--- src/rtl/mdu_pkg.sv ---
// Shared types for the iterative multiply/divide unit: RISC-V M-extension
// funct3 operation codes and the controller state encoding.
package mdu_pkg;

  typedef enum logic [2:0] {
    MDU_MUL    = 3'd0,
    MDU_MULH   = 3'd1,
    MDU_MULHSU = 3'd2,
    MDU_MULHU  = 3'd3,
    MDU_DIV    = 3'd4,
    MDU_DIVU   = 3'd5,
    MDU_REM    = 3'd6,
    MDU_REMU   = 3'd7
  } mdu_op_e;

  typedef enum logic [2:0] {
    IDLE = 3'd0,
    MUL  = 3'd1,
    DIV  = 3'd2,
    FIX  = 3'd3,
    DONE = 3'd4
  } mdu_state_e;

  // funct3 bit 2 selects divide/remainder; bit 1 selects remainder; bit 0 unsigned.
  function automatic logic op_is_div(input mdu_op_e op);
    return op[2];
  endfunction

  function automatic logic op_is_rem(input mdu_op_e op);
    return op[1];
  endfunction

  function automatic logic op_div_signed(input mdu_op_e op);
    return ~op[0];
  endfunction

endpackage

--- src/rtl/mdu_div_step.sv ---
// One restoring radix-2 division step: shift in the next dividend bit and
// subtract the divisor when it fits.
module mdu_div_step #(
  parameter int WIDTH = 32
) (
  input  logic [WIDTH-1:0] i_rem,
  input  logic [WIDTH-1:0] i_divisor,
  input  logic             i_bit,
  output logic [WIDTH-1:0] o_rem,
  output logic             o_q
);

  logic [WIDTH:0] w_shift;
  logic [WIDTH:0] w_diff;

  // Partial remainder is always below the divisor, so the shifted value is
  // below twice the divisor and the borrow bit of the difference is exact.
  assign w_shift = {i_rem, i_bit};
  assign w_diff  = w_shift - {1'b0, i_divisor};
  assign o_q     = ~w_diff[WIDTH];
  assign o_rem   = o_q ? w_diff[WIDTH-1:0] : w_shift[WIDTH-1:0];

endmodule

--- src/rtl/mdu_iter.sv ---
// Iterative RV32M multiply/divide unit: 2-cycle multiply, WIDTH-iteration
// restoring divide, valid/ready request and response channels with flush.
module mdu_iter
  import mdu_pkg::*;
#(
  parameter  int WIDTH = 32,
  localparam int CNT_W = $clog2(WIDTH + 1)
) (
  input  logic             clk_i,
  input  logic             rst_ni,
  input  logic             req_valid_i,
  output logic             req_ready_o,
  input  logic [2:0]       op_i,
  input  logic [WIDTH-1:0] a_i,
  input  logic [WIDTH-1:0] b_i,
  input  logic             kill_i,
  output logic             rsp_valid_o,
  input  logic             rsp_ready_i,
  output logic [WIDTH-1:0] result_o,
  output logic             busy_o
);

  localparam logic [WIDTH-1:0] MOST_NEG = {1'b1, {(WIDTH-1){1'b0}}};

  mdu_state_e       r_state, w_state_nxt;
  mdu_op_e          r_op, w_op_in;
  logic [WIDTH-1:0] r_a, r_b, r_rem, r_result;
  logic [CNT_W-1:0] r_cnt;
  logic             r_neg_q, r_neg_r;

  logic             w_accept, w_in_div, w_in_rem, w_in_signed;
  logic             w_sa, w_sb, w_b_zero, w_ovf, w_special;
  logic [WIDTH-1:0] w_abs_a, w_abs_b, w_special_res;

  assign w_op_in     = mdu_op_e'(op_i);
  assign w_accept    = req_valid_i && (r_state == IDLE) && !kill_i;
  assign w_in_div    = op_is_div(w_op_in);
  assign w_in_rem    = op_is_rem(w_op_in);
  assign w_in_signed = op_div_signed(w_op_in);

  // Divide special cases are resolved straight from the request operands.
  assign w_sa          = w_in_signed & a_i[WIDTH-1];
  assign w_sb          = w_in_signed & b_i[WIDTH-1];
  assign w_abs_a       = w_sa ? -a_i : a_i;
  assign w_abs_b       = w_sb ? -b_i : b_i;
  assign w_b_zero      = (b_i == '0);
  assign w_ovf         = w_in_signed && (a_i == MOST_NEG) && (b_i == '1);
  assign w_special     = w_b_zero || w_ovf;
  assign w_special_res = w_b_zero ? (w_in_rem ? a_i : '1)
                                  : (w_in_rem ? '0  : a_i);

  // Multiply: extending to 2*WIDTH bits gives the exact low half of the
  // (WIDTH+1)x(WIDTH+1) signed product, which is all that is ever selected.
  logic                 w_mul_sa, w_mul_sb;
  logic [2*WIDTH-1:0]   w_a_ext, w_b_ext, w_prod;
  logic [WIDTH-1:0]     w_mul_res;

  assign w_mul_sa  = ((r_op == MDU_MULH) || (r_op == MDU_MULHSU)) && r_a[WIDTH-1];
  assign w_mul_sb  = (r_op == MDU_MULH) && r_b[WIDTH-1];
  assign w_a_ext   = {{WIDTH{w_mul_sa}}, r_a};
  assign w_b_ext   = {{WIDTH{w_mul_sb}}, r_b};
  assign w_prod    = w_a_ext * w_b_ext;
  assign w_mul_res = (r_op == MDU_MUL) ? w_prod[WIDTH-1:0] : w_prod[2*WIDTH-1:WIDTH];

  logic [WIDTH-1:0] w_step_rem, w_quo_fix, w_rem_fix, w_fix_res;
  logic             w_step_q;

  mdu_div_step #(
    .WIDTH(WIDTH)
  ) u_div_step (
    .i_rem    (r_rem),
    .i_divisor(r_b),
    .i_bit    (r_a[WIDTH-1]),
    .o_rem    (w_step_rem),
    .o_q      (w_step_q)
  );

  assign w_quo_fix = r_neg_q ? -r_a : r_a;
  assign w_rem_fix = r_neg_r ? -r_rem : r_rem;
  assign w_fix_res = op_is_rem(r_op) ? w_rem_fix : w_quo_fix;

  always_comb begin
    w_state_nxt = r_state;
    unique case (r_state)
      IDLE: begin
        if (w_accept) begin
          if (!w_in_div)      w_state_nxt = MUL;
          else if (w_special) w_state_nxt = DONE;
          else                w_state_nxt = DIV;
        end
      end
      MUL:  w_state_nxt = kill_i ? IDLE : DONE;
      DIV: begin
        if (kill_i)                      w_state_nxt = IDLE;
        else if (r_cnt == CNT_W'(1))     w_state_nxt = FIX;
      end
      FIX:  w_state_nxt = kill_i ? IDLE : DONE;
      DONE: if (kill_i || rsp_ready_i) w_state_nxt = IDLE;
      default: w_state_nxt = IDLE;
    endcase
  end

  always_ff @(posedge clk_i or negedge rst_ni) begin
    if (!rst_ni) begin
      r_state <= IDLE;
    end else begin
      r_state <= w_state_nxt;
    end
  end

  // The dividend register doubles as the quotient shift register.
  always_ff @(posedge clk_i or negedge rst_ni) begin
    if (!rst_ni) begin
      r_op     <= MDU_MUL;
      r_a      <= '0;
      r_b      <= '0;
      r_rem    <= '0;
      r_cnt    <= '0;
      r_neg_q  <= 1'b0;
      r_neg_r  <= 1'b0;
      r_result <= '0;
    end else begin
      unique case (r_state)
        IDLE: begin
          if (w_accept) begin
            r_op <= w_op_in;
            if (w_in_div) begin
              r_a     <= w_abs_a;
              r_b     <= w_abs_b;
              r_rem   <= '0;
              r_cnt   <= CNT_W'(WIDTH);
              r_neg_q <= w_sa ^ w_sb;
              r_neg_r <= w_sa;
              if (w_special) r_result <= w_special_res;
            end else begin
              r_a <= a_i;
              r_b <= b_i;
            end
          end
        end
        MUL: if (!kill_i) r_result <= w_mul_res;
        DIV: begin
          r_rem <= w_step_rem;
          r_a   <= {r_a[WIDTH-2:0], w_step_q};
          r_cnt <= r_cnt - CNT_W'(1);
        end
        FIX: if (!kill_i) r_result <= w_fix_res;
        default: ;
      endcase
    end
  end

  assign req_ready_o = (r_state == IDLE);
  assign rsp_valid_o = (r_state == DONE);
  assign busy_o      = (r_state != IDLE);
  assign result_o    = r_result;

endmodule

--- config.mk ---
export PLATFORM = ihp-sg13g2
export DESIGN_NAME = mdu_iter
export DESIGN_NICKNAME = d
export VERILOG_FILES = /design/src/rtl/mdu_pkg.sv /design/src/rtl/mdu_div_step.sv /design/src/rtl/mdu_iter.sv
export SDC_FILE = /design/constraint.sdc
export NUM_CORES = 2
export LEC_CHECK = 0
export ABC_AREA = 0
export CORE_MARGIN = 30
export CORE_UTILIZATION = 28
export DETAILED_ROUTE_END_ITERATION = 6
export DONT_BUFFER_PORTS = 1
export MAX_ROUTING_LAYER = Metal4
export SLEW_MARGIN = 20
export SYNTH_ARGS = -nofsm -noshare
export SYNTH_HDL_FRONTEND = slang
export SYNTH_HIERARCHICAL = 1
export SYNTH_SLANG_ARGS = --single-unit
--- constraint.sdc ---
create_clock -name clk_i -period 4.4 [get_ports clk_i]
set_input_delay 0.88 -clock clk_i [delete_from_list [all_inputs] [get_ports clk_i]]
set_output_delay 0.88 -clock clk_i [all_outputs]
set_load 0.005 [all_outputs]
; ---- Word-level counts from Yosys, hierarchy flattened
; Index checks and enable logic that the tools add are counted.
[word_totals]
reg_bits = 142
latch_bits = 0
ramBits = 0
rom_bits = 0
in_bits = 72
output_inout_bits = 35
elab_cells = 94
mem_count = 0
[op_classes]
addsub = 6
mul = 1
div_mod_pow = 0
n_lt_le_gt_ge = 0
eq_ne = 16
shifts = 0
n_mux = 34
bitwise_logic = 5
reduce_logical = 23
[op_table]
columns = op, count
row1 = $mux W32, 20
row2 = $neg A32 Y32, 4
row3 = $pmux W32 S2, 2
row4 = $pmux W32 S3, 1
row5 = $eq A32 B32 Y1 const B, 2
row6 = $mul A33 B33 Y64, 1
row7 = $sub A33 B32 Y33, 1
row8 = $logic_not A32 Y1, 1
row9 = $mux W3, 7
row10 = $mux W6, 2
row11 = $pmux W3 S4, 1
row12 = $pmux W6 S2, 1
row13 = $eq A3 B2 Y1 const B, 3
row14 = $reduce_and A3 Y1, 3
row15 = $ne A2 B1 Y1 const B, 4
row16 = $eq A3 B1 Y1 const B, 2
row17 = $eq A6 B1 Y1 const B, 1
row18 = $logic_and A1 B1 Y1, 6
row19 = $logic_not A3 Y1, 2
row20 = $reduce_and A6 Y1, 1
row21 = $reduce_bool A3 Y1, 2
row22 = $sub A6 B1 Y6 const B, 1
row23 = $ne A2 B2 Y1 const B, 2
row24 = $reduce_and A2 Y1, 2
row25 = 9 further kinds, 13

; ---- Logic depth before layout (Yosys ltp)
[logic_depth]
depth_word = 8
depth_mapped = 47
ltp_nobuf = 32

; ---- Modules after synthesis
; The synthesis kept the hierarchy.
[modules_own_cells]
columns = module, instances, cells_each, area_per_inst_um2, seq_area_each_um2
row1 = mdu_iter, 1, 11444, 124610.6, 6956.4
row2 = mdu_div_step, 1, 849, 8516.2, 0.0

; ---- Worst setup path after synthesis
; Ideal clock, no wire load.
[synth_path]
kind = reg-to-reg
start = reg r_op[1]
end = reg r_result[31], in the netlist result_o[31]
setup_ps = 124
arrival_ps = 4732
required_time_ps = 4276
slack_ps = -455
path_stages_with_launch = 48
n_path_buf = 15
period_less_slack_ps = 4855
path_cell_list = dfrbpq_1 buf_8 nand2b_1 buf_2 nor3_1 xnor2_1 nand3b_1 buf_2 a21o_1 buf_2 a21o_1 buf_1 and3_1 buf_1 or4_1 nand4_1 buf_2 a21o_1 [... 12 more ...] buf_2 a221oi_1 buf_1 and4_1 and2_1 a221oi_1 buf_4 o21ai_1 a21oi_2 o21ai_1 nand3b_1 a21o_1 buf_4 a21oi_2 o21ai_1 nand2_1 mux2_1 a21oi_1
[synth_between]
elab_chain_len = 7
word_cells_on_any_way = 12
classes_between = mul (1) / eq/ne (2) / mux (5) / reduce/logical (4)
[synth_rtl]
columns = element, line_no
row1 = start: declaration, mdu_iter.sv:26  ; mdu_op_e r_op, w_op_in;
row2 = start signal: assignment, mdu_iter.sv:126  ; r_op <= w_op_in;
row3 = $eq A3 B1 Y1 or $eq A3 B2 Y1 (tied branches), "mdu_iter.sv:58, mdu_iter.sv:59"
row4 = $logic_or A1 B1 Y1, mdu_iter.sv:58  ; assign w_mul_sa = ((r_op == MDU_MULH) || (r_op == MDU_MULHSU)) && r_a[WIDTH-1];
row5 = $logic_and A1 B1 Y1, mdu_iter.sv:58
row6 = $mul A33 B33 Y64, mdu_iter.sv:62  ; assign w_prod = w_a_ext * w_b_ext;
row7 = $mux W32, mdu_iter.sv:63  ; assign w_mul_res = (r_op == MDU_MUL) ? w_prod[WIDTH-1:0] : w_prod[2*WIDTH-1:WIDTH];
row8 = $mux W32, mdu_iter.sv:141  ; MUL: if (!kill_i) r_result <= w_mul_res;
row9 = $pmux W32 S3 *, mdu_iter.sv:123  ; unique case (r_state)
row10 = end signal: assignment, mdu_iter.sv:134  ; if (w_special) r_result <= w_special_res;
row11 = end signal: assignment, mdu_iter.sv:141
row12 = end signal: assignment, mdu_iter.sv:147  ; FIX: if (!kill_i) r_result <= w_fix_res;
row13 = end: declaration, mdu_iter.sv:27  ; logic [WIDTH-1:0] r_a, r_b, r_rem, r_result;
; Every way passes the cells marked *; elsewhere a longest branch is shown, timed or not. The select of a mux whose other input is x is not followed.
; A chain may end at the register's enable or synchronous reset.

; ---- Final worst setup path
[layout_path]
start = reg r_b[2]
end = reg r_result[20], in the netlist result_o[20]
[layout_between]
elab_chain_len = 4
[layout_rtl]
columns = element, line_no
row1 = start: declaration, mdu_iter.sv:27
row2 = start signal: assignment, mdu_iter.sv:129  ; r_b <= w_abs_b;
row3 = start signal: assignment, mdu_iter.sv:137  ; r_b <= b_i;
row4 = $mul A33 B33 Y64, mdu_iter.sv:62
row5 = $mux W32, mdu_iter.sv:63
row6 = $mux W32, mdu_iter.sv:141
row7 = $pmux W32 S3, mdu_iter.sv:123
; No other way between the ends. The select of a mux whose other input is x is not followed.

==> results_tabular.tex <==
\begin{tabular}{lr}
\hline
Metric & Value \\
\hline
\multicolumn{2}{l}{\textbf{Status}} \\
Status & finished, violations left \\
Failing checks & max-fanout violations, negative setup slack \\
\multicolumn{2}{l}{\textbf{Timing}} \\
Final critical-path setup slack & -1.25 ns \\
Final Hold Violating Endpoints & 0 \\
Largest clock skew in the final design & 0.0253 ns \\
Final setup fails & 32 \\
RSZ-0062 raised after global routing & true \\
Worst-Margin Slew & 0.591 ns \\
Pins over their fanout limit & 2 \\
Worst slew slack as a fraction of its limit & 76.4\% \\
Final Max Slew Viols & 0 \\
Max Clk Rate & 177 MHz \\
Final critical-path share of the clock period & 128\% \\
Worst hold slack & 0.302 ns \\
Time the final worst path needs with I/O delays and setup & 5.65 ns \\
\multicolumn{2}{l}{\textbf{Logic synthesis}} \\
Post-synthesis cell area & 133000 µm² \\
Share of the yosys chip area belonging to registers & 5.23\% \\
Library cell occupying the most area in the post-synthesis netlist & sg13g2\_xnor2\_1 \\
Yosys warning count & 4 \\
Post-synth net total & 12400 \\
Fraction of post-synthesis cell area in the top cell type by area & 19.3\% \\
Dominant cells by area after synthesis & sg13g2\_xnor2\_1 (19\%), sg13g2\_nand2\_1 (10\%), sg13g2\_o21ai\_1 (8.6\%) \\
Mean instance size in the synthesized netlist & 10.8 µm² \\
Number of synthesized register bits & 142 \\
Count of mapped cells out of synthesis & 12300 \\
Distinct cell type count of the synthesized netlist & 42 \\
\multicolumn{2}{l}{\textbf{Floorplan}} \\
Placement Rows & 182 \\
Die area & 562000 µm² \\
Core area & 474000 µm² \\
Count of inserted tapcells & 0 \\
Boundary Pins & 107 \\
Overall die height & 750 µm \\
Width of the die & 750 µm \\
Initial standard-cell utilization of the core & 28.1\% \\
\multicolumn{2}{l}{\textbf{CTS}} \\
Count of clock tree sinks & 142 \\
Maximum number of buffers from clock root to sink & 3 \\
CTS HTree Levels & 5 \\
Clk slew on worst S/H paths & 0.03 ns \\
Clock buffer count from CTS & 49 \\
Clk Latency, worst-skew pair & 0.31 ns \\
Clock tree from TritonCTS & built \\
Clock root cell & sg13g2\_buf\_16 \\
\multicolumn{2}{l}{\textbf{Route}} \\
Length of routed wiring on Metal2 & 181000 µm \\
Metal3 Routed Length & 180000 µm \\
Drt drc & 0 \\
Total Wirelength & 392000 µm \\
Metal4 WL & 31400 µm \\
Via-to-Cell Ratio & 5.90 \\
Starting DRC count in detailed routing & 6674 \\
Antenna viol nets, final & 0 \\
Via count & 93900 \\
Wirelength per Cell & 24.6 µm \\
Router iterations before antenna repair & 6 \\
\multicolumn{2}{l}{\textbf{Cells and area}} \\
Number of nets in the layout & 16000 \\
Share of post-route cells with drive strength above 1 & 7.67\% \\
Register area & 6990 µm² \\
Post-synthesis to final-layout area growth & 22.8\% \\
Fill cell count & 32200 \\
Most frequent cells in the layout & sg13g2\_buf\_1 (4195), sg13g2\_nand2\_1 (1873), sg13g2\_xnor2\_1 (1774) \\
Commonest non-fill, non-tap cell in the layout & sg13g2\_buf\_1 \\
Multi-input gate area in the final layout & 107000 µm² \\
\multicolumn{2}{l}{\textbf{Worst hold path}} \\
Worst Hold Class & reg -> reg \\
\multicolumn{2}{l}{\textbf{Setup path}} \\
Slowest cell on crit path & sg13g2\_dfrbpq\_2 \\
Top fanout value on the critical path & 6 \\
Crit path buf inv count & 15 \\
Data arrival time at the worst-slack endpoint & 5.84 ns \\
Most common cell type on the critical path & sg13g2\_buf\_2 \\
Sort of element at the start of the critical path & flop \\
Crit path max-delay family & compound AO/OA/AOI/OAI gates \\
Data required, critical path & 4.59 ns \\
Capturing element type of the critical path & flop \\
Stage delay of the slowest cell on the critical path & 0.23 ns \\
Crit Path Category & reg -> reg \\
\multicolumn{2}{l}{\textbf{Placed design}} \\
Number of I/O port buffers & 0 \\
Gpl congestion & 0.696 \\
Post-DP HPWL & 333000 µm \\
\multicolumn{2}{l}{\textbf{GRT}} \\
Initial antenna violation count & 3 \\
Wire length of the first global-routing pass & 585000 µm \\
Maximum number of pins on one net before global-route repair & 143 \\
Number of global-route vias before repair & 87000 \\
Total overflow reported by the global router & 0 \\
Overall global routing resource usage & 11.7\% \\
\multicolumn{2}{l}{\textbf{Job}} \\
Max-cap violations & 0 \\
\hline
\end{tabular}
==> repair_timing <==
action / CTS / global route
setup buffers: 408 / 91
pin swaps: 285 / 189
endpoints found under the setup margin: 32 / 33
hold buffers: 0 / 0
resized for setup: 263 / 78
==> area by class of cell <==
class                   instances  share of cell area (%)
flip-flops and latches        142                    4.28
clock inverters                14                  0.0466
repair buffers               5169                    27.9
diodes                          1                 0.00333
multi-input cells           10200                    65.3
clock buffers                  49                    1.36
inverters                     332                    1.12
==> cells by family after synthesis <==
kind of cell / after synthesis / synth area share, %
mux: 77 / 1.06
buf+inv: 1940 / 15.1
flops: 142 / 5.23
simple gates: 4904 / 31.4
compound gates: 2863 / 21.4
xor+xnor: 2367 / 25.8
==> tightest hold or removal path, cell delays in order, from the launching register on <==
cell             delay, ns
sg13g2_dfrbpq_1       0.19
sg13g2_nand2_1        0.04
sg13g2_o21ai_1        0.04
==> per-stage QoR <==
| step | instances | util [%] | setup slack [ns] | TNS (ns) | cell area (µm²) |
|---|---|---|---|---|---|
| CTS | 15900 | 34.3 | -1.07 | -26.25 | 163000 |
| global placement | 15400 | 32.9 | -1.53 | -36.21 | 156000 |
| global route | 15900 | 34.5 | -1.64 | -43.78 | 163000 |
| detailed placement | 15400 | 32.9 | -1.54 | -37.88 | 156000 |
| floorplan | 12300 | - | -0.368 | -2.98 | 133000 |
| finish | 15900 | 34.5 | -1.25 | -32.74 | 163000 |
==> worst paths after layout <==
check                                 start            to  slack [ns]  depth (start not counted)
worst max-delay path                 r_b[2]  result_o[20]       -1.25                         45
worst min-delay path            result_o[2]   result_o[2]        0.30                          2
worst max register to register       r_b[2]  result_o[20]       -1.25                         45
worst min register to register  result_o[2]   result_o[2]        0.30                          2
max in group asynchronous            rst_ni       r_a[26]        3.49                          0
min in group asynchronous            rst_ni       r_b[18]        0.71                          0
==> Yosys cell counts <==
library cell	count
sg13g2_a21oi_1	790
sg13g2_mux4_1	1
sg13g2_or2_1	262
sg13g2_nor2_1	754
sg13g2_nor2_2	5
sg13g2_or4_1	38
sg13g2_and4_1	51
sg13g2_a21o_1	300
sg13g2_a21oi_2	13
sg13g2_buf_8	247
sg13g2_nor4_2	3
sg13g2_nand2b_1	235
sg13g2_nor4_1	92
sg13g2_nor3_2	6
sg13g2_or3_2	1
sg13g2_buf_1	965
sg13g2_a221oi_1	123
sg13g2_o21ai_1	1269
sg13g2_buf_16	28
sg13g2_nor2b_2	2
sg13g2_or3_1	84
sg13g2_and3_1	98
sg13g2_nand4_1	323
sg13g2_nand3b_1	36
sg13g2_nand2_2	11
sg13g2_nor2b_1	156
sg13g2_mux2_1	76
sg13g2_or2_2	1
sg13g2_xnor2_1	1774
sg13g2_a22oi_1	366
sg13g2_xor2_1	593
sg13g2_a21o_2	2
sg13g2_nand2_1	1906
sg13g2_inv_1	322
sg13g2_nand3_1	301
sg13g2_dfrbpq_1	142
sg13g2_inv_2	9
sg13g2_nor3_1	235
sg13g2_and2_1	304
sg13g2_buf_2	212
sg13g2_inv_4	1
sg13g2_buf_4	156
==> routing by layer <==
metal / up-vias / GRT usage [%] / part of all wire, %
Metal2: 42000 / 19.6 / 46
Metal5: - / - / 0
Metal1: 47900 / - / -
Metal4: 0 / 0.510 / 8.0
Metal3: 4041 / 14.4 / 46
==> sequential cells by signal, indices dropped and copies added, names as in the netlist <==
register,flops
r_cnt,6
r_state,3
r_a,32
r_neg_r,1
r_rem,32
result_o,32
r_op,3
r_b,32
r_neg_q,1
Power is left out: the tool's default activity adds up to more than one toggle a clock period on the data nets, which glitch-free logic cannot reach.
